This design was run with modified .lib files in place of the original ASAP7 PDK's. Gate delays, capacitances and power were changed (see the excerpt below), so these are not the results of the original ASAP7. The PDK's .lef, .gds and wire RC files are unchanged.

## config.mk

```make
export PLATFORM = asap7
export DESIGN_NAME = mssd_gen
export DESIGN_NICKNAME = d
export VERILOG_FILES = /design/src/rtl/mssd_gen.sv
export SDC_FILE = /design/constraint.sdc
export NUM_CORES = 1
export LEC_CHECK = 0
export ABC_AREA = 1
export ABC_CLOCK_PERIOD_IN_PS = 319
export BC_NLDM_LIB_FILES = /design/modified/asap7sc7p5t_AO_RVT_FF_nldm_211120.lib /design/modified/asap7sc7p5t_INVBUF_RVT_FF_nldm_220122.lib /design/modified/asap7sc7p5t_OA_RVT_FF_nldm_211120.lib /design/modified/asap7sc7p5t_SIMPLE_RVT_FF_nldm_211120.lib /design/modified/asap7sc7p5t_SEQ_RVT_FF_nldm_220123.lib
export BUFFER_PORTS_ARGS = -buffer_cell BUFx4_ASAP7_75t_R
export CAP_MARGIN = 40
export CORE_UTILIZATION = 30
export CORNER = BC
export CTS_CLUSTER_SIZE = 10
export DETAILED_ROUTE_END_ITERATION = 10
export GPL_TIMING_DRIVEN = 0
export PLACE_DENSITY = 0.56
export SYNTH_ARGS = -nofsm -noshare
export SYNTH_HDL_FRONTEND = slang
export SYNTH_SLANG_ARGS = --single-unit
```

## constraint.sdc

```tcl
# times in ps, capacitances in fF
create_clock -name clk -period 319 [get_ports clk]
set_input_delay 15.95 -clock clk [delete_from_list [all_inputs] [get_ports clk]]
set_output_delay 15.95 -clock clk [all_outputs]
set_load 2 [all_outputs]
```

## src/rtl/mssd_gen.sv

```systemverilog
// mssd_gen: a serial frame demultiplexer.
// Each frame is: start bit (0), channel field, length field, then payload bits.
// Every payload bit is routed to one of 2**CH_BITS channels with a
// one-cycle valid strobe. Zero-length frames, abort and back-to-back
// frames are supported.
module mssd_gen #(
    parameter int unsigned CH_BITS  = 2,
    parameter int unsigned LEN_BITS = 4
) (
    input  logic                      clk,
    input  logic                      rst,
    input  logic                      clk_en,
    input  logic                      ser_in,
    input  logic                      abort,
    output logic                      data_out,
    output logic [(2**CH_BITS)-1:0]   ch_valid,
    output logic [(2**CH_BITS)-1:0]   port_onehot,
    output logic [LEN_BITS-1:0]       rem_len,
    output logic                      busy,
    output logic                      done,
    output logic                      aborted
);

    localparam int unsigned NCH   = 2**CH_BITS;
    localparam int unsigned MAXB  = (CH_BITS > LEN_BITS) ? CH_BITS : LEN_BITS;
    localparam int unsigned CNT_W = $clog2(MAXB + 1);

    typedef enum logic [1:0] {
        S_IDLE = 2'd0,
        S_CHAN = 2'd1,
        S_LEN  = 2'd2,
        S_DATA = 2'd3
    } state_t;

    state_t                r_state;
    state_t                w_state_nxt;

    logic [CH_BITS-1:0]    r_ch_sh;
    logic [LEN_BITS-1:0]   r_len_sh;
    logic [CNT_W-1:0]      r_bit_cnt;
    logic                  r_data_out;
    logic [NCH-1:0]        r_ch_valid;
    logic [NCH-1:0]        r_port_onehot;
    logic [LEN_BITS-1:0]   r_rem_len;
    logic                  r_done;
    logic                  r_aborted;

    logic [CH_BITS-1:0]    w_ch_sh_nxt;
    logic [LEN_BITS-1:0]   w_len_sh_nxt;
    logic [CNT_W-1:0]      w_bit_cnt_nxt;
    logic                  w_data_out_nxt;
    logic [NCH-1:0]        w_ch_valid_nxt;
    logic [NCH-1:0]        w_port_onehot_nxt;
    logic [LEN_BITS-1:0]   w_rem_len_nxt;
    logic                  w_done_nxt;
    logic                  w_aborted_nxt;

    // Field values including the bit being sampled this cycle
    logic [CH_BITS-1:0]    w_ch_shift;
    logic [LEN_BITS-1:0]   w_len_shift;

    assign w_ch_shift  = CH_BITS'({r_ch_sh, ser_in});
    assign w_len_shift = LEN_BITS'({r_len_sh, ser_in});

    // State register
    always_ff @(posedge clk) begin
        if (rst) begin
            r_state <= S_IDLE;
        end else begin
            r_state <= w_state_nxt;
        end
    end

    // Next-state and next-output logic; abort overrides the bit sample
    always_comb begin
        w_state_nxt       = r_state;
        w_ch_sh_nxt       = r_ch_sh;
        w_len_sh_nxt      = r_len_sh;
        w_bit_cnt_nxt     = r_bit_cnt;
        w_data_out_nxt    = r_data_out;
        w_ch_valid_nxt    = '0;
        w_port_onehot_nxt = r_port_onehot;
        w_rem_len_nxt     = r_rem_len;
        w_done_nxt        = 1'b0;
        w_aborted_nxt     = 1'b0;

        if (abort && (r_state != S_IDLE)) begin
            w_state_nxt   = S_IDLE;
            w_aborted_nxt = 1'b1;
            w_rem_len_nxt = '0;
            w_bit_cnt_nxt = '0;
        end else if (clk_en) begin
            case (r_state)
                S_IDLE: begin
                    if (!ser_in) begin
                        w_state_nxt   = S_CHAN;
                        w_bit_cnt_nxt = '0;
                    end
                end
                S_CHAN: begin
                    w_ch_sh_nxt = w_ch_shift;
                    if (r_bit_cnt == CNT_W'(CH_BITS - 1)) begin
                        w_port_onehot_nxt = NCH'(1) << w_ch_shift;
                        w_bit_cnt_nxt     = '0;
                        w_state_nxt       = S_LEN;
                    end else begin
                        w_bit_cnt_nxt = r_bit_cnt + CNT_W'(1);
                    end
                end
                S_LEN: begin
                    w_len_sh_nxt = w_len_shift;
                    if (r_bit_cnt == CNT_W'(LEN_BITS - 1)) begin
                        w_bit_cnt_nxt = '0;
                        if (w_len_shift == '0) begin
                            w_done_nxt    = 1'b1;
                            w_rem_len_nxt = '0;
                            w_state_nxt   = S_IDLE;
                        end else begin
                            w_rem_len_nxt = w_len_shift;
                            w_state_nxt   = S_DATA;
                        end
                    end else begin
                        w_bit_cnt_nxt = r_bit_cnt + CNT_W'(1);
                    end
                end
                S_DATA: begin
                    w_data_out_nxt = ser_in;
                    w_ch_valid_nxt = r_port_onehot;
                    w_rem_len_nxt  = r_rem_len - LEN_BITS'(1);
                    if (r_rem_len == LEN_BITS'(1)) begin
                        w_done_nxt  = 1'b1;
                        w_state_nxt = S_IDLE;
                    end
                end
                default: begin
                    w_state_nxt = S_IDLE;
                end
            endcase
        end
    end

    // Datapath and output registers
    always_ff @(posedge clk) begin
        if (rst) begin
            r_ch_sh       <= '0;
            r_len_sh      <= '0;
            r_bit_cnt     <= '0;
            r_data_out    <= 1'b0;
            r_ch_valid    <= '0;
            r_port_onehot <= '0;
            r_rem_len     <= '0;
            r_done        <= 1'b0;
            r_aborted     <= 1'b0;
        end else begin
            r_ch_sh       <= w_ch_sh_nxt;
            r_len_sh      <= w_len_sh_nxt;
            r_bit_cnt     <= w_bit_cnt_nxt;
            r_data_out    <= w_data_out_nxt;
            r_ch_valid    <= w_ch_valid_nxt;
            r_port_onehot <= w_port_onehot_nxt;
            r_rem_len     <= w_rem_len_nxt;
            r_done        <= w_done_nxt;
            r_aborted     <= w_aborted_nxt;
        end
    end

    assign data_out    = r_data_out;
    assign ch_valid    = r_ch_valid;
    assign port_onehot = r_port_onehot;
    assign rem_len     = r_rem_len;
    assign done        = r_done;
    assign aborted     = r_aborted;
    assign busy        = (r_state != S_IDLE);

endmodule

```

## asap7_excerpts/config.mk

```make
# From asap7/config.mk (excerpt)
# A value set with ?= is a default, which the design's own settings replace.
export DONT_USE_CELLS          = *x1p*_ASAP7* *xp*_ASAP7*
export DONT_USE_CELLS          += SDF* ICG*
export IO_PLACER_H             ?= M4
export IO_PLACER_V             ?= M5
export MIN_ROUTING_LAYER       ?= M2
export MIN_CLK_ROUTING_LAYER   ?= M4
export MAX_ROUTING_LAYER       ?= M7
```

## asap7_excerpts/tech.lef

```lef
# From asap7/lef/asap7_tech_1x_201209.lef (excerpt)
LAYER M1
  TYPE ROUTING ;
  DIRECTION VERTICAL ;
  PITCH 0.036 ;
  WIDTH 0.018 ;
END M1
LAYER M2
  TYPE ROUTING ;
  DIRECTION HORIZONTAL ;
  WIDTH 0.018 ;
  PITCH 0.045 0.036 ;
END M2
LAYER M3
  TYPE ROUTING ;
  DIRECTION VERTICAL ;
  PITCH 0.036 ;
  WIDTH 0.018 ;
END M3
LAYER M4
  TYPE ROUTING ;
  DIRECTION HORIZONTAL ;
  PITCH 0.048 ;
  WIDTH 0.024 ;
END M4
LAYER M5
  TYPE ROUTING ;
  DIRECTION VERTICAL ;
  PITCH 0.048 ;
  WIDTH 0.024 ;
END M5
LAYER M6
  TYPE ROUTING ;
  DIRECTION HORIZONTAL ;
  PITCH 0.064 ;
  WIDTH 0.032 ;
END M6
LAYER M7
  TYPE ROUTING ;
  DIRECTION VERTICAL ;
  PITCH 0.064 ;
  WIDTH 0.032 ;
  TYPE ROUTING ;
  DIRECTION VERTICAL ;
END M7
# From asap7/lef/asap7sc7p5t_28_R_1x_220121a.lef (excerpt)
SITE asap7sc7p5t
  CLASS CORE ;
  SIZE 0.054 BY 0.270 ;
END asap7sc7p5t
```

## asap7_excerpts/setRC.tcl

```tcl
# From asap7/setRC.tcl (excerpt)
# Resistance in kohm and capacitance in fF, per um of wire. Final timing uses extracted values instead.
set_layer_rc -layer M2 -resistance 4.62311E-02 -capacitance 1.84542E-01
set_layer_rc -layer M3 -resistance 3.63251E-02 -capacitance 1.53955E-01
set_layer_rc -layer M4 -resistance 2.03083E-02 -capacitance 1.89434E-01
set_layer_rc -layer M5 -resistance 1.93005E-02 -capacitance 1.71593E-01
set_layer_rc -layer M6 -resistance 1.18619E-02 -capacitance 1.76146E-01
set_layer_rc -layer M7 -resistance 1.25311E-02 -capacitance 1.47030E-01
set_wire_rc -signal -resistance 3.23151E-02 -capacitance 1.73323E-01
set_wire_rc -clock -resistance 5.13971E-02 -capacitance 1.44549E-01
```

## asap7_excerpts/modified/cells.lib

```liberty
/* Modified .lib (not the original ASAP7 values) */
/* An excerpt, not the whole library; the values are the modified ones that the flow read. It holds,
   for a selection of cell families, the type with the most instances after synthesis of run 1. It
   also covers part of the worst setup path after layout of run 1. Some of that path's arcs have
   their delay table, with only the index points near the path's slews and loads. The other tables
   are samples, cut to their first index points. All files have the units and conditions of the
   first. Everything else is left out. */
/* /design/modified/asap7sc7p5t_AO_RVT_FF_nldm_211120.lib (modified) */
library (asap7sc7p5t_AO_RVT_FF_nldm_211120) {
  delay_model : table_lookup;
  capacitive_load_unit (1,ff);
  leakage_power_unit : "1pW";
  time_unit : "1ps";
  voltage_unit : "1V";
  input_threshold_pct_fall : 50;
  input_threshold_pct_rise : 50;
  nom_voltage : 0.77;
  output_threshold_pct_fall : 50;
  output_threshold_pct_rise : 50;
  slew_lower_threshold_pct_fall : 10;
  slew_lower_threshold_pct_rise : 10;
  slew_upper_threshold_pct_fall : 90;
  slew_upper_threshold_pct_rise : 90;
  lu_table_template (delay_template_7x7_x1) {
    variable_1 : input_net_transition;
    variable_2 : total_output_net_capacitance;
  }
  power_lut_template (power_template_7x7_x1) {
    variable_1 : input_transition_time;
    variable_2 : total_output_net_capacitance;
  }
  cell (AOI21x1_ASAP7_75t_R) {
    area : 0.11664;
    leakage_power () {
      value : 49.2835;
    }
    pin (Y) {
      direction : output;
      function : "(!A1 * !B) + (!A2 * !B)";
      timing () {
        related_pin : "A1";
        timing_sense : negative_unate;
        timing_type : combinational;
        cell_rise (delay_template_7x7_x1) {
          index_1 ("5, 10, 20");
          index_2 ("0.36, 0.72");
          values ( \
            "6.20687, 7.28454", \
            "7.18468, 8.38273", \
            "8.5225, 9.902" \
          );
        }
      }
      internal_power () {
        related_pin : "B";
        when : "(!A1 * !A2)";
        rise_power (power_template_7x7_x1) {
          index_1 ("5, 10, 20");
          index_2 ("0.36, 0.72, 1.44");
          values ( \
            "0.55216, 0.560289, 0.568738", \
            "0.542868, 0.547378, 0.555334", \
            "0.550084, 0.551698, 0.554593" \
          );
        }
      }
    }
    pin (A1) {
      direction : input;
      capacitance : 1.11581;
      rise_capacitance : 1.10095;
      fall_capacitance : 1.11581;
    }
    pin (A2) {
      direction : input;
      capacitance : 0.980793;
      rise_capacitance : 0.979956;
      fall_capacitance : 0.980793;
    }
    pin (B) {
      direction : input;
      capacitance : 1.11746;
      rise_capacitance : 1.11746;
      fall_capacitance : 1.11522;
    }
  }
}
/* /design/modified/asap7sc7p5t_INVBUF_RVT_FF_nldm_220122.lib (modified) */
library (asap7sc7p5t_INVBUF_RVT_FF_nldm_211120) {
  lu_table_template (delay_template_7x7_x1) {
    variable_1 : input_net_transition;
    variable_2 : total_output_net_capacitance;
  }
  cell (BUFx2_ASAP7_75t_R) {
    area : 0.0729;
    leakage_power () {
      value : 65.2339;
    }
    pin (Y) {
      direction : output;
      function : "A";
      timing () {
        related_pin : "A";
        timing_sense : positive_unate;
        timing_type : combinational;
        cell_rise (delay_template_7x7_x1) {
          index_1 ("10, 20, 40");
          index_2 ("1.44, 2.88, 5.76, 11.52");
          values ( \
            "19.9812, 23.1878, 28.8918, 39.6763", \
            "23.7797, 26.9663, 32.6558, 43.4388", \
            "28.9366, 32.2258, 37.9341, 48.8199" \
          );
        }
      }
    }
    pin (A) {
      direction : input;
      capacitance : 0.392389;
      rise_capacitance : 0.392389;
      fall_capacitance : 0.39216;
    }
  }
  cell (BUFx4_ASAP7_75t_R) {
    area : 0.10206;
    pin (Y) {
      direction : output;
      function : "A";
      timing () {
        related_pin : "A";
        timing_sense : positive_unate;
        timing_type : combinational;
        cell_fall (delay_template_7x7_x1) {
          index_1 ("20, 40");
          index_2 ("2.88, 5.76, 11.52");
          values ( \
            "33.2512, 36.8607, 42.7991", \
            "41.8872, 45.5718, 51.5616" \
          );
        }
      }
    }
    pin (A) {
      direction : input;
      capacitance : 0.395737;
      rise_capacitance : 0.395737;
      fall_capacitance : 0.395413;
    }
  }
  cell (INVx1_ASAP7_75t_R) {
    area : 0.04374;
    leakage_power () {
      value : 18.5912;
    }
    pin (Y) {
      direction : output;
      function : "!A";
      timing () {
        related_pin : "A";
        timing_sense : negative_unate;
        timing_type : combinational;
        cell_fall (delay_template_7x7_x1) {
          index_1 ("20, 40");
          index_2 ("2.88, 5.76");
          values ( \
            "22.2563, 32.9363", \
            "28.9762, 42.2373" \
          );
        }
      }
    }
    pin (A) {
      direction : input;
      capacitance : 0.656367;
      rise_capacitance : 0.656331;
      fall_capacitance : 0.656367;
    }
  }
}
/* /design/modified/asap7sc7p5t_OA_RVT_FF_nldm_211120.lib (modified) */
library (asap7sc7p5t_OA_RVT_FF_nldm_211120) {
  lu_table_template (delay_template_7x7_x1) {
    variable_1 : input_net_transition;
    variable_2 : total_output_net_capacitance;
  }
  cell (OAI21x1_ASAP7_75t_R) {
    area : 0.11664;
    leakage_power () {
      value : 74.1754;
    }
    pin (Y) {
      direction : output;
      function : "(!A1 * !A2) + (!B)";
      timing () {
        related_pin : "A1";
        timing_sense : negative_unate;
        timing_type : combinational;
        cell_rise (delay_template_7x7_x1) {
          index_1 ("5, 10");
          index_2 ("0.72, 1.44, 2.88");
          values ( \
            "7.47162, 9.34924, 12.9821", \
            "8.94693, 10.7951, 14.439" \
          );
        }
      }
    }
    pin (A1) {
      direction : input;
      capacitance : 0.892231;
      rise_capacitance : 0.892231;
      fall_capacitance : 0.881942;
    }
    pin (A2) {
      direction : input;
      capacitance : 0.776822;
      rise_capacitance : 0.775879;
      fall_capacitance : 0.776822;
    }
    pin (B) {
      direction : input;
      capacitance : 0.992801;
      rise_capacitance : 0.992354;
      fall_capacitance : 0.992801;
    }
  }
}
/* /design/modified/asap7sc7p5t_SIMPLE_RVT_FF_nldm_211120.lib (modified) */
library (asap7sc7p5t_SIMPLE_RVT_FF_nldm_250407) {
  lu_table_template (delay_template_7x7) {
    variable_1 : input_net_transition;
    variable_2 : total_output_net_capacitance;
  }
  power_lut_template (power_template_7x7) {
    variable_1 : input_transition_time;
    variable_2 : total_output_net_capacitance;
  }
  cell (AND3x1_ASAP7_75t_R) {
    area : 0.08748;
    cell_leakage_power : 44.4928;
    leakage_power () {
      value : 44.4928;
    }
    pin (Y) {
      direction : output;
      function : "(A * B * C)";
      timing () {
        related_pin : "A";
        timing_sense : positive_unate;
        timing_type : combinational;
        cell_rise (delay_template_7x7) {
          index_1 ("5, 10, 20");
          index_2 ("0.72, 1.44");
          values ( \
            "24.2119, 28.147", \
            "26.1422, 30.0553", \
            "29.9684, 33.9021" \
          );
        }
      }
    }
    pin (A) {
      direction : input;
      capacitance : 0.457325;
      rise_capacitance : 0.456695;
      fall_capacitance : 0.457325;
    }
    pin (B) {
      direction : input;
      capacitance : 0.428713;
      rise_capacitance : 0.428713;
      fall_capacitance : 0.420893;
    }
    pin (C) {
      direction : input;
      capacitance : 0.451792;
      rise_capacitance : 0.451792;
      fall_capacitance : 0.443435;
    }
  }
  cell (NAND2x1_ASAP7_75t_R) {
    area : 0.08748;
    cell_leakage_power : 44.5439;
    leakage_power () {
      value : 44.5439;
    }
    pin (Y) {
      direction : output;
      function : "(!A) + (!B)";
      timing () {
        related_pin : "A";
        timing_sense : negative_unate;
        timing_type : combinational;
        cell_rise (delay_template_7x7) {
          index_1 ("5, 10");
          index_2 ("0.72, 1.44, 2.88");
          values ( \
            "7.67739, 9.65963, 13.5128", \
            "9.30004, 11.2941, 15.1735" \
          );
        }
      }
      internal_power () {
        related_pin : "B";
        rise_power (power_template_7x7) {
          index_1 ("5, 10, 20");
          index_2 ("0.72, 1.44");
          values ( \
            "0.297841, 0.325636", \
            "0.271648, 0.295764", \
            "0.262389, 0.276815" \
          );
        }
      }
    }
    pin (A) {
      direction : input;
      capacitance : 1.08977;
      rise_capacitance : 1.08977;
      fall_capacitance : 1.05576;
    }
    pin (B) {
      direction : input;
      capacitance : 1.09136;
      rise_capacitance : 1.08973;
      fall_capacitance : 1.09136;
    }
  }
  cell (NOR2x1_ASAP7_75t_R) {
    area : 0.08748;
    cell_leakage_power : 26.6063;
    leakage_power () {
      value : 26.6063;
    }
    pin (Y) {
      direction : output;
      function : "(!A * !B)";
      timing () {
        related_pin : "A";
        timing_sense : negative_unate;
        timing_type : combinational;
        cell_rise (delay_template_7x7) {
          index_1 ("5, 10, 20");
          index_2 ("0.72, 1.44, 2.88");
          values ( \
            "8.71783, 11.145, 15.8923", \
            "10.2837, 12.7884, 17.5594", \
            "12.3011, 15.2874, 20.5887" \
          );
        }
      }
    }
    pin (A) {
      direction : input;
      capacitance : 1.07855;
      rise_capacitance : 1.04222;
      fall_capacitance : 1.07855;
    }
    pin (B) {
      direction : input;
      capacitance : 1.09315;
      rise_capacitance : 1.09315;
      fall_capacitance : 1.09121;
    }
  }
  cell (OR4x2_ASAP7_75t_R) {
    area : 0.11664;
    cell_leakage_power : 136.763;
    leakage_power () {
      value : 136.763;
    }
    pin (Y) {
      direction : output;
      function : "(A) + (B) + (C) + (D)";
      timing () {
        related_pin : "A";
        timing_sense : positive_unate;
        timing_type : combinational;
        cell_rise (delay_template_7x7) {
          index_1 ("5, 10");
          index_2 ("1.44, 2.88");
          values ( \
            "12.7975, 15.253", \
            "14.5144, 16.9692" \
          );
        }
      }
    }
    pin (A) {
      direction : input;
      capacitance : 0.505854;
      rise_capacitance : 0.505854;
      fall_capacitance : 0.50497;
    }
    pin (B) {
      direction : input;
      capacitance : 0.472757;
      rise_capacitance : 0.46375;
      fall_capacitance : 0.472757;
    }
    pin (C) {
      direction : input;
      capacitance : 0.470996;
      rise_capacitance : 0.461605;
      fall_capacitance : 0.470996;
    }
    pin (D) {
      direction : input;
      capacitance : 0.484881;
      rise_capacitance : 0.47433;
      fall_capacitance : 0.484881;
    }
  }
  cell (XOR2x2_ASAP7_75t_R) {
    area : 0.16038;
    cell_leakage_power : 134.062;
    leakage_power () {
      value : 134.062;
    }
    pin (Y) {
      direction : output;
      function : "(A * !B) + (!A * B)";
      timing () {
        related_pin : "A";
        timing_sense : non_unate;
        timing_type : combinational;
        cell_rise (delay_template_7x7) {
          index_1 ("5, 10");
          index_2 ("1.44, 2.88, 5.76");
          values ( \
            "41.5435, 46.1929, 54.1077", \
            "44.1824, 48.8393, 56.7524" \
          );
        }
      }
    }
    pin (A) {
      direction : input;
      capacitance : 0.746869;
      rise_capacitance : 0.689039;
      fall_capacitance : 0.746869;
    }
    pin (B) {
      direction : input;
      capacitance : 0.811305;
      rise_capacitance : 0.811305;
      fall_capacitance : 0.8064;
    }
  }
}
/* /design/modified/asap7sc7p5t_SEQ_RVT_FF_nldm_220123.lib (modified) */
library (asap7sc7p5t_SEQ_RVT_FF_nldm_220123) {
  lu_table_template (delay_template_7x7) {
    variable_1 : input_net_transition;
    variable_2 : total_output_net_capacitance;
  }
  power_lut_template (passive_power_template_7x1) {
    variable_1 : input_transition_time;
  }
  cell (DFFHQNx1_ASAP7_75t_R) {
    area : 0.2916;
    leakage_power () {
      value : 103.982;
    }
    pin (QN) {
      direction : output;
      function : "IQN";
      timing () {
        related_pin : "CLK";
        timing_sense : non_unate;
        timing_type : rising_edge;
        cell_rise (delay_template_7x7) {
          index_1 ("10, 20, 40");
          index_2 ("0.72, 1.44, 2.88");
          values ( \
            "53.6983, 58.7013, 66.9897", \
            "57.5954, 62.662, 70.9395", \
            "63.2282, 68.3041, 76.5787" \
          );
        }
      }
    }
    pin (CLK) {
      direction : input;
      capacitance : 0.349747;
      rise_capacitance : 0.346691;
      fall_capacitance : 0.349747;
      internal_power () {
        when : "(!D * !QN)";
        fall_power (passive_power_template_7x1) {
          index_1 ("5, 10, 20");
          values ( \
            "0.868626, 0.861615, 0.855374" \
          );
        }
      }
    }
    pin (D) {
      direction : input;
      capacitance : 0.416305;
      rise_capacitance : 0.416305;
      fall_capacitance : 0.414902;
    }
    ff (IQN,IQNN) {
      clocked_on : "CLK";
      next_state : "!D";
    }
  }
}
```

The following results are with the modified .lib, not the original.
**The excerpt's cells in the synthesized netlist of run 1**

Instances and area:

| cell type | number | area (um2) |
|---|---|---|
| NAND2x1 | 25 | 2.187 |
| INVx1 | 25 | 1.094 |
| DFFHQNx1 | 24 | 6.998 |
| AOI21x1 | 22 | 2.566 |
| OAI21x1 | 15 | 1.750 |
| NOR2x1 | 13 | 1.137 |
| BUFx2 | 6 | 0.437 |
| OR4x2 | 2 | 0.233 |
| XOR2x2 | 1 | 0.160 |
| AND3x1 | 1 | 0.087 |
| types not in the excerpt (17) | 53 | 6.474 |
| total | 187 | 23.124 |

**Slew, load and delay along the final worst setup path of run 1**

Loads are pin plus wire capacitance. Wire resistance can move a delay away from a plain table lookup.

- Path type: reg-to-output
- Clock arrival at the launching flip-flop: 47.6 ps

Arc by arc:

| cell type | arc | edges | wire delay to the input (ps) | input slew (ps) | fanout | output load (fF) | arc delay (ps) | output arrival (ps) |
|---|---|---|---|---|---|---|---|---|
| DFFHQNx1 | CLK -> QN | rise -> rise | 0.0 | 36.4 | 1 | 0.40 | 60.0 | 107.6 |
| BUFx2 | A -> Y | rise -> rise | 0.0 | 15.7 | 4 | 4.50 | 28.2 | 135.8 |
| INVx1 | A -> Y | rise -> fall | 0.3 | 23.8 | 4 | 3.39 | 25.4 | 161.6 |
| BUFx4 | A -> Y | fall -> fall | 0.2 | 34.1 | 1 | 2.12 | 38.3 | 200.1 |

- Arrival time: 200.3 ps
- Data required time: 303.0 ps
- Path slack: 102.8 ps

The following results are with the modified .lib, not the original.
==> flow_metrics.py, run 1 <==
metrics = {
    "finish": {
        "syn2layout_area_growth_pct": 18.6,
        "final_util": 0.363,
        "fin_nets": 219,
        "antenna_cells": 0,
        "drive_gt1_frac": 0.319,
    },
    "critical_path": {
        "worstSetupStartpoint": "rem_len[0]$_SDFFE_PP0P_",
        "worst_r2r_endpoint": "rem_len[0]$_SDFFE_PP0P_",
        "critPathRequiredTime_ps": 303,
        "crit_type": "register to primary output",
        "r2r_cells": 6,
        "reg2reg_slack_ps": 109,
        "endpoint": "rem_len[0]",
        "arrival_ps": 200,
        "reg2reg_from": "r_state[0]$_SDFFE_PP0P_",
        "critPathMaxFanout": 4,
        "critPathLaunchType": "register",
        "crit_path_end_kind": "primary output",
    },
    "logic_synthesis": {
        "avgSynthCellArea_um2": 0.124,
        "synth_cell_type_count": 27,
        "yosys.area_share.simple": 0.281,
        "synth_fa_ha_area_frac": 0,
        "synth-xor-area-share": 0.00694,
        "synth_warnings": 1,
        "syn_area_um2": 23.1,
        "ys_ff_latch": 24,
        "synth_comb_area_leader": "simple AND/OR/NAND/NOR gates",
        "synth_compound_gate_area_share": 0.251,
        "syn-num-nets": 192,
        "yosysSeqAreaShare": 0.303,
        "synth_cells": 187,
    },
    "power": {
        "p_int_w": 0.000181,
        "combPwrFrac": 0.249,
        "sw_frac_of_total": 0.261,
        "p_switching_w": 0.0000641,
        "peakVddDrop_mv": 1.60,
        "leakage_nw": 12.7,
        "p_per_area_nw_per_um2": 8930,
        "seqPwrFrac": 0.570,
        "p_clk_frac": 0.182,
        "power_w": 0.000245,
    },
    "timing": {
        "hold_viol": 0,
        "relSlewSlack": 0.793,
        "maxSlewViolCount": 0,
        "period_needed_ps": 216,
        "fmax_mhz": 4620,
        "setup_violations": 0,
        "tightest_slew_ps": 66.2,
        "skew_ps": 3.55,
        "timing.final.ws_setup_ps": 103,
        "rsz0062_at_grt": "false",
        "final.period_utilization": 0.678,
        "fin_tns_setup_ps": 0,
    },
    "global_routing": {
        "grt_max_degree": 15,
        "grt_pass1_wl_um": 619,
        "track_usage": 0.0424,
        "overflow": 0,
        "grt_pass1_vias": 1363,
    },
    "placement": {
        "dp_hpwl_um": 296,
        "numPortBuffers": 19,
        "pre_cts_ws_ps": 108,
        "place.gp.congestion": 0.494,
    },
    "cts": {
        "cts-root-buf": "BUFx2",
        "cts_tree": "done",
        "cts_setup_buffers": 0,
        "cts-buffers-inserted": 3,
        "clk_pin_slew_ps": 36,
        "clock_latency_ps": 48,
        "cts.sink_count": 24,
        "htreeDepth": 1,
        "clockBufferDepth": 2,
    },
    "routing": {
        "dr.pass1.iters": 2,
        "ant_nets": 0,
        "via_per_inst": 5.22,
        "wl_per_cell_um": 1.34,
        "via_count": 1446,
        "wirelength_um": 371,
        "drtIter0Drc": 23,
        "drcViolationCount": 0,
    },
    "floorplanning": {
        "ios": 21,
        "dieArea_um2": 116,
        "fp.dieW_um": 10.8,
        "design.core.area_um2": 75.6,
        "die-height_um": 10.8,
        "start_util": 0.306,
        "fp-row-count": 32,
    },
    "run_status": {
        "outcome": "finished clean",
    },
    "hold_path": {
        "hp-start": "ser_in",
        "hold_class": "primary input to register",
    },
    "job": {
        "drv_cap": 0,
    },
}
power by group through the flow:
| stage | combinational [W] | sequential, W | clock, W |
|---|---|---|---|
| after global routing | 0.0000634 | 0.000140 | 0.0000494 |
| after detailed placement | 0.0000605 | 0.000145 | 0 |
| after floorplan | 0.0000524 | 0.000145 | 0 |
| final | 0.0000609 | 0.000140 | 0.0000445 |
| after CTS | 0.0000614 | 0.000140 | 0.0000464 |
| after global placement | 0.0000605 | 0.000145 | 0 |
synth_stat cells:
cell      count  share of area
BUFx12f       3          0.034
OAI21x1      15          0.076
AO21x1        7          0.026
BUFx3         3          0.011
NAND2x2       3          0.019
NOR2x2        5          0.032
INVx3         1         0.0032
BUFx2         6          0.019
XOR2x2        1         0.0069
NOR2x1       13          0.049
AND3x1        1         0.0038
AOI211x1      1         0.0076
INVx1        25          0.047
OA21x2        4          0.018
INVx2         8          0.020
OR5x1         1         0.0050
INVx8         2          0.013
NAND3x1       8          0.055
AOI21x1      22           0.11
BUFx4f        1         0.0050
BUFx6f        1         0.0063
OR2x2         2         0.0076
OR4x1         1         0.0044
OR4x2         2          0.010
DFFHQNx1     24           0.30
AOI22x1       2          0.013
NAND2x1      25          0.095
sequential cells by signal (all words and copies together), names as in the netlist:
register and count:
r_ch_sh 1, port_onehot 4, r_len_sh 3, aborted 1
r_bit_cnt 3, done 1, ch_valid 4, rem_len 4
data_out 1, r_state 2
layout make-up:
| class | count | area (µm²) |
|---|---|---|
| Buffer | 14 | 1.75 |
| Clock buffer | 3 | 0.219 |
| Sequential cell | 24 | 7.00 |
| Tap cell | 64 | 1.87 |
| Fill cell | 363 | 48.2 |
| Inverter | 36 | 1.92 |
| Timing Repair Buffer | 22 | 2.16 |
| Clock inverter | 1 | 0.0583 |
| Multi-Input combinational cell | 113 | 12.5 |
through the flow:
stage                     hold slack, ps  area [µm²]  cells
after floorplan                     15.3        23.1    187
after global placement              38.7        26.9    270
after detailed placement            38.9        26.9    270
after CTS                          0.932        27.4    277
after global routing               0.270        27.4    277
final                               2.20        27.4    277
worst min-delay path by stage:
stage                          endpoint  slack, ps  cells after the start
5_1_grt         r_ch_sh[0]$_SDFFE_PP0P_        0.3                      4
3_3_place_gp   r_len_sh[0]$_SDFFE_PP0P_         39                      2
3_5_place_dp   r_len_sh[0]$_SDFFE_PP0P_         39                      2
2_1_floorplan        aborted$_SDFF_PP0_         15                      1
6_report        r_ch_sh[0]$_SDFFE_PP0P_          2                      4
4_1_cts         r_ch_sh[0]$_SDFFE_PP0P_        0.9                      4
placed cells by master, fill, tap and decap left out, types with 2 or more instances in the layout:
cell type and instances:
NOR2x2 5, AOI21x1 22, NAND3x1 8, BUFx3 3, OR4x2 2, AOI22x1 2, INVx1 25, NAND2x1 25
BUFx2 12, INVx8 2, AO21x1 7, NAND2x2 3, OA21x2 4, NOR2x1 13, BUFx12f 3, OR2x2 2
BUFx4 19, DFFHQNx1 24, OAI21x1 15, INVx2 9
critical path, cell delays in order (launching register included):
cell and delay [ps]:
DFFHQNx1 60, BUFx2 28, INVx1 25, BUFx4 38
per-layer routing:
metal / vias to the layer above / track usage / part of all wire / routed length (µm)
M7: - / 0 / 0 / 0
M6: 0 / 0 / 0 / 0
M5: 0 / 0.0141 / 0.030 / 11
M4: 12 / 0.0103 / 0.046 / 17
M3: 38 / 0.0801 / 0.46 / 170
M2: 762 / 0.102 / 0.46 / 171
M1: 634 / - / - / -
kinds of logic (layout without fill, tap and decap cells):
| logic type | Yosys count | in the layout |
|---|---|---|
| buffers and inverters | 50 | 76 |
| and+or+nand+nor | 61 | 61 |
| xor gates and xnor gates | 1 | 1 |
| AOI/OAI and AO/OA | 51 | 51 |
| DFF | 24 | 24 |
timing repair:
item,4_1_cts,5_1_grt
endpoints found under the setup margin,0,0
gates resized for setup,0,0
hold buffers,3,0
endpoints found under the hold margin,6,0
No activity file was read; power rests on OpenSTA's default activity.
==> inputs of run 2 (changes only) <==
--- a/config.mk
+++ b/config.mk
@@ -6,7 +6,7 @@
 export NUM_CORES = 1
 export LEC_CHECK = 0
 export ABC_AREA = 1
-export ABC_CLOCK_PERIOD_IN_PS = 319
+export ABC_CLOCK_PERIOD_IN_PS = 210
 export BC_NLDM_LIB_FILES = /design/modified/asap7sc7p5t_AO_RVT_FF_nldm_211120.lib /design/modified/asap7sc7p5t_INVBUF_RVT_FF_nldm_220122.lib /design/modified/asap7sc7p5t_OA_RVT_FF_nldm_211120.lib /design/modified/asap7sc7p5t_SIMPLE_RVT_FF_nldm_211120.lib /design/modified/asap7sc7p5t_SEQ_RVT_FF_nldm_220123.lib
 export BUFFER_PORTS_ARGS = -buffer_cell BUFx4_ASAP7_75t_R
 export CAP_MARGIN = 40
==> constraint.sdc (replaced) <==
# times in ps, capacitances in fF
create_clock -name clk -period 210 [get_ports clk]
set_input_delay 10.5 -clock clk [delete_from_list [all_inputs] [get_ports clk]]
set_output_delay 10.5 -clock clk [all_outputs]
set_load 2 [all_outputs]
The following results are with the modified .lib, not the original.
==> flow_metrics.py, run 2 (synthesis gave the netlist of run 1 again) <==
metrics = {
    "finish": {
        "final_common_cell": "NAND2x1",
        "fin_nets": 226,
        "syn2layout_area_growth_pct": 21.4,
        "drive_gt1_frac": 0.345,
        "final_cell_mix": "25 x NAND2x1, 24 x INVx1, 24 x DFFHQNx1, 22 x AOI21x1, 19 x BUFx4",
        "antenna_cells": 0,
    },
    "cts": {
        "cts-root-buf": "BUFx2",
        "clockBufferDepth": 2,
        "clk_pin_slew_ps": 34,
        "cts-buffers-inserted": 3,
        "cts.sink_count": 24,
        "clock_latency_ps": 48,
        "htreeDepth": 1,
        "cts_tree": "done",
    },
    "placement": {
        "pre_cts_ws_ps": -0.803,
        "place.gp.congestion": 0.494,
        "dp_hpwl_um": 296,
        "numPortBuffers": 19,
    },
    "global_routing": {
        "grt_pass1_vias": 1379,
        "grt_pass1_wl_um": 623,
        "track_usage": 0.0425,
        "grt_max_degree": 15,
        "overflow": 0,
    },
    "critical_path": {
        "r2r_cells": 8,
        "slowest_delay_ps": 69,
        "critPathRequiredTime_ps": 247,
        "cp_cell_sequence": "BUFx12f > INVx8 > NAND2x2 > BUFx12f > NOR2x2 > AOI22x1 > OAI21x1 > NOR2x2",
        "crit_type": "register to register",
        "critPathMaxFanout": 10,
        "arrival_ps": 240,
        "crit_path_end_kind": "register",
        "reg2reg_from": "r_state[1]$_SDFFE_PP0P_",
        "reg2reg_slack_ps": 7,
        "critPathLaunchType": "register",
        "worst_r2r_endpoint": "rem_len[3]$_SDFFE_PP0P_",
        "cp_slowest_cell": "DFFHQNx1",
    },
    "power": {
        "leakage_nw": 13.3,
        "p_clk_frac": 0.179,
        "peakVddDrop_mv": 2.41,
        "combPwrFrac": 0.257,
        "p_int_w": 0.000278,
        "seqPwrFrac": 0.565,
        "p_switching_w": 0.0000978,
        "sw_frac_of_total": 0.260,
        "p_per_area_nw_per_um2": 13400,
    },
    "timing": {
        "skew_ps": 3.79,
        "hold_viol": 0,
        "final.period_utilization": 0.966,
        "tightest_slew_ps": 66.6,
        "timing.final.ws_setup_ps": 7.09,
        "maxSlewViolCount": 0,
        "rsz0062_at_grt": "true",
        "period_needed_ps": 203,
        "setup_violations": 0,
        "holdWs_ps": 4.01,
        "relSlewSlack": 0.792,
        "fmax_mhz": 4930,
    },
    "hold_path": {
        "hold_class": "primary input to register",
        "hold_end": "data_out$_SDFFE_PP0P_",
        "hold_depth": 4,
        "hp-start": "ser_in",
    },
    "floorplanning": {
        "fp-row-count": 32,
        "fp.dieW_um": 10.8,
        "start_util": 0.306,
        "dieArea_um2": 116,
        "design.core.area_um2": 75.6,
        "die-height_um": 10.8,
        "ios": 21,
    },
    "routing": {
        "ant_nets": 0,
        "drtIter0Drc": 26,
        "via_count": 1463,
        "wl_per_cell_um": 1.32,
        "dr.pass1.iters": 2,
        "via_per_inst": 5.15,
        "wirelength_um": 376,
        "drcViolationCount": 0,
    },
    "job": {
        "drv_cap": 0,
    },
    "run_status": {
        "outcome": "finished clean",
    },
}
==> run 2: layout make-up <==
| type | count | area [µm²] |
|---|---|---|
| multi-input cells | 113 | 12.5 |
| fillers | 360 | 47.5 |
| clock buffers | 3 | 0.219 |
| well taps | 64 | 1.87 |
| flip-flops and latches | 24 | 7.00 |
| repair buffers | 29 | 2.73 |
| inverters | 36 | 1.95 |
| clock inverters | 1 | 0.0583 |
| plain buffers | 14 | 1.81 |
==> run 2: metrics by stage <==
stage	utilization	cell area [µm²]	std cells	setup TNS, ps	total power, W
final	0.372	28.1	284	0	0.000376
after global routing	0.372	28.1	284	-6.63	0.000388
after CTS	0.366	27.7	280	0	0.000377
after detailed placement	0.356	26.9	270	-0.803	0.000312
after global placement	0.356	26.9	270	-0.619	0.000312
after floorplan	-	23.1	187	0	0.000300
==> run 2: layer usage <==
metal	global-route usage	wire (µm)
M7	0	0
M6	0	0
M5	0.0141	11
M4	0.0103	18
M3	0.0809	175
M2	0.102	170
==> run 2: worst max-delay path by stage <==
stage | slack [ps] | cells past startpoint | start | end
floorplan | 13 | 7 | r_state[0]$_SDFFE_PP0P_ | rem_len[3]$_SDFFE_PP0P_
global placement | -0.6 | 7 | r_state[0]$_SDFFE_PP0P_ | rem_len[3]$_SDFFE_PP0P_
detailed placement | -0.8 | 7 | r_state[0]$_SDFFE_PP0P_ | rem_len[3]$_SDFFE_PP0P_
CTS | 0.6 | 6 | r_state[0]$_SDFFE_PP0P_ | rem_len[0]$_SDFFE_PP0P_
global route | -5 | 6 | r_state[0]$_SDFFE_PP0P_ | rem_len[0]$_SDFFE_PP0P_
finish | 7 | 8 | r_state[1]$_SDFFE_PP0P_ | rem_len[3]$_SDFFE_PP0P_
==> run 2: repair_timing <==
item | CTS | global route
setup buffers | 0 | 4
setup endpoints to repair | 1 | 5
endpoints found under the hold margin | 12 | 0
pin swaps | 0 | 2
hold buffers | 6 | 0
gates resized for setup | 1 | 2
==> run 2: worst max-delay path, delay by kind of cell (launching register included) <==
kind,cells,cell delay [ps]
compound gates,2,25
buf+inv,3,62
flops,1,69
simple gates,3,34
==> run 2: power groups by stage <==
stage               combinational, W  clock (W)  sequential [W]
floorplan                  0.0000796          0        0.000220
global placement           0.0000919          0        0.000220
detailed placement         0.0000919          0        0.000220
CTS                        0.0000945  0.0000705        0.000212
global route                0.000100  0.0000750        0.000212
finish                     0.0000964  0.0000671        0.000212
==> inputs of run 3 (changes only) <==
--- a/config.mk
+++ b/config.mk
@@ -10,6 +10,7 @@
 export BC_NLDM_LIB_FILES = /design/modified/asap7sc7p5t_AO_RVT_FF_nldm_211120.lib /design/modified/asap7sc7p5t_INVBUF_RVT_FF_nldm_220122.lib /design/modified/asap7sc7p5t_OA_RVT_FF_nldm_211120.lib /design/modified/asap7sc7p5t_SIMPLE_RVT_FF_nldm_211120.lib /design/modified/asap7sc7p5t_SEQ_RVT_FF_nldm_220123.lib
 export BUFFER_PORTS_ARGS = -buffer_cell BUFx4_ASAP7_75t_R
 export CAP_MARGIN = 40
+export CORE_ASPECT_RATIO = 1.1
 export CORE_UTILIZATION = 30
 export CORNER = BC
 export CTS_CLUSTER_SIZE = 10
The following results are with the modified .lib, not the original.
==> flow_metrics.py, run 3 (synthesis gave the netlist of run 1 again) <==
metrics = {
    "critical_path": {
        "critPathMaxFanout": 7,
        "crit_type": "register to register",
        "crit_path_end_kind": "register",
        "critPathLaunchType": "register",
        "critPathRequiredTime_ps": 246,
        "arrival_ps": 240,
    },
    "floorplanning": {
        "fp.dieW_um": 10.4,
        "design.core.area_um2": 74.1,
        "fp-row-count": 33,
        "die-height_um": 11.2,
        "start_util": 0.312,
        "ios": 21,
        "dieArea_um2": 116,
    },
    "finish": {
        "syn2layout_area_growth_pct": 21.6,
        "fin_nets": 225,
        "final_cell_mix": "25 x NAND2x1, 24 x INVx1, 24 x DFFHQNx1, 22 x AOI21x1, 19 x BUFx4",
        "fin_cells": 285,
        "stdcell_area_um2": 28.1,
        "drive_gt1_frac": 0.342,
        "final_common_cell": "NAND2x1",
        "final_util": 0.380,
        "antenna_cells": 0,
    },
    "timing": {
        "setup_violations": 0,
        "maxSlewViolCount": 0,
        "final.period_utilization": 0.972,
        "fmax_mhz": 4900,
        "hold_viol": 0,
        "relSlewSlack": 0.789,
        "skew_ps": 3.65,
        "rsz0062_at_grt": "true",
        "tightest_slew_ps": 67.4,
        "fin_tns_setup_ps": 0,
        "holdWs_ps": 2.54,
        "period_needed_ps": 204,
    },
    "cts": {
        "clk_pin_slew_ps": 35,
        "cts-root-buf": "BUFx2",
        "clock_latency_ps": 47,
        "htreeDepth": 1,
        "clockBufferDepth": 2,
        "cts.sink_count": 24,
        "cts-buffers-inserted": 3,
        "cts_tree": "done",
    },
    "placement": {
        "numPortBuffers": 19,
        "dp_cells": 272,
        "place.gp.congestion": 0.497,
        "dpl_cell_area_um2": 27.0,
        "dp_hpwl_um": 301,
    },
    "power": {
        "sw_frac_of_total": 0.251,
        "combPwrFrac": 0.250,
        "p_clk_frac": 0.194,
        "leakage_nw": 13.3,
        "seqPwrFrac": 0.555,
        "p_switching_w": 0.0000960,
        "p_int_w": 0.000286,
        "peakVddDrop_mv": 2.40,
        "p_per_area_nw_per_um2": 13600,
    },
    "global_routing": {
        "grt_pass1_vias": 1423,
        "grt_max_degree": 14,
        "overflow": 0,
        "track_usage": 0.0425,
        "grt_pass1_wl_um": 624,
    },
    "run_status": {
        "outcome": "finished clean",
    },
    "routing": {
        "route.m4.wl_um": 13,
        "via_count": 1456,
        "via_per_inst": 5.11,
        "dr.max_layer_used": "M5",
        "wl_m3_um": 191,
        "drtIter0Drc": 7,
        "ant_nets": 0,
        "dr.pass1.iters": 2,
        "wl_m2_um": 155,
        "drcViolationCount": 0,
        "wl_per_cell_um": 1.31,
        "wirelength_um": 373,
    },
    "job": {
        "drv_cap": 0,
    },
    "hold_path": {
        "hold_class": "primary input to register",
    },
}
[run 3: cell count changes in the layout (fill, tap and decap cells not counted)]
cell,before,now
BUFx2,15,14
INVx2,9,8
BUFx4f,1,2
[run 3: metal layers]
layer	vias up	track usage
M7	-	0
M3	37	0.0923
M4	16	0.00964
M1	646	-
M5	0	0.0165
M2	757	0.0864
M6	0	0
[run 3: power by group through the flow]
stage,combinational (W),clock [W],sequential [W]
floorplan,0.0000796,0,0.000220
global placement,0.0000918,0,0.000220
detailed placement,0.0000918,0,0.000220
CTS,0.0000939,0.0000751,0.000212
global route,0.000100,0.0000803,0.000212
finish,0.0000955,0.0000742,0.000212
[run 3: per-stage QoR]
step	setup WS, ps	power (W)
finish	5.94	0.000382
floorplan	13.2	0.000300
CTS	2.68	0.000381
global route	-3.14	0.000393
global placement	-0.0907	0.000312
detailed placement	1.08	0.000312
[run 3: cell type report]
class	instances	area, µm²
plain buffers	14	1.81
repair buffers	28	2.65
well taps	66	1.92
flip-flops and latches	24	7.00
fillers	407	46.0
inverters	36	1.95
clock buffers	4	0.335
multi-input cells	113	12.5
[run 3: worst max-delay path, cell delays in order (launching register included)]
cell and delay, ps:
DFFHQNx1 69, BUFx12f 26, INVx8 12, NOR2x2 15
AOI21x1 24, BUFx3 30, AOI211x1 10
[run 3: path summary, 6_finish.rpt]
| path | start | to | slack (ps) | cells past startpoint |
|---|---|---|---|---|
| setup / recovery | r_state[0]$_SDFFE_PP0P_ | rem_len[0]$_SDFFE_PP0P_ | 6 | 6 |
| hold / removal | abort | aborted$_SDFF_PP0_ | 3 | 3 |
| setup reg to reg | r_state[0]$_SDFFE_PP0P_ | rem_len[0]$_SDFFE_PP0P_ | 6 | 6 |
| hold reg to reg | port_onehot[3]$_SDFFE_PP0P_ | ch_valid[3]$_SDFF_PP0_ | 56 | 1 |
[run 3: timing repair]
item                                    4_1_cts  5_1_grt
setup buffers                                 0        4
endpoints found under the setup margin        1        9
hold buffers                                  5        0
pin swaps                                     0        2
cloned                                        0        0
hold endpoints to repair                     12        0
resized for setup                             1        2
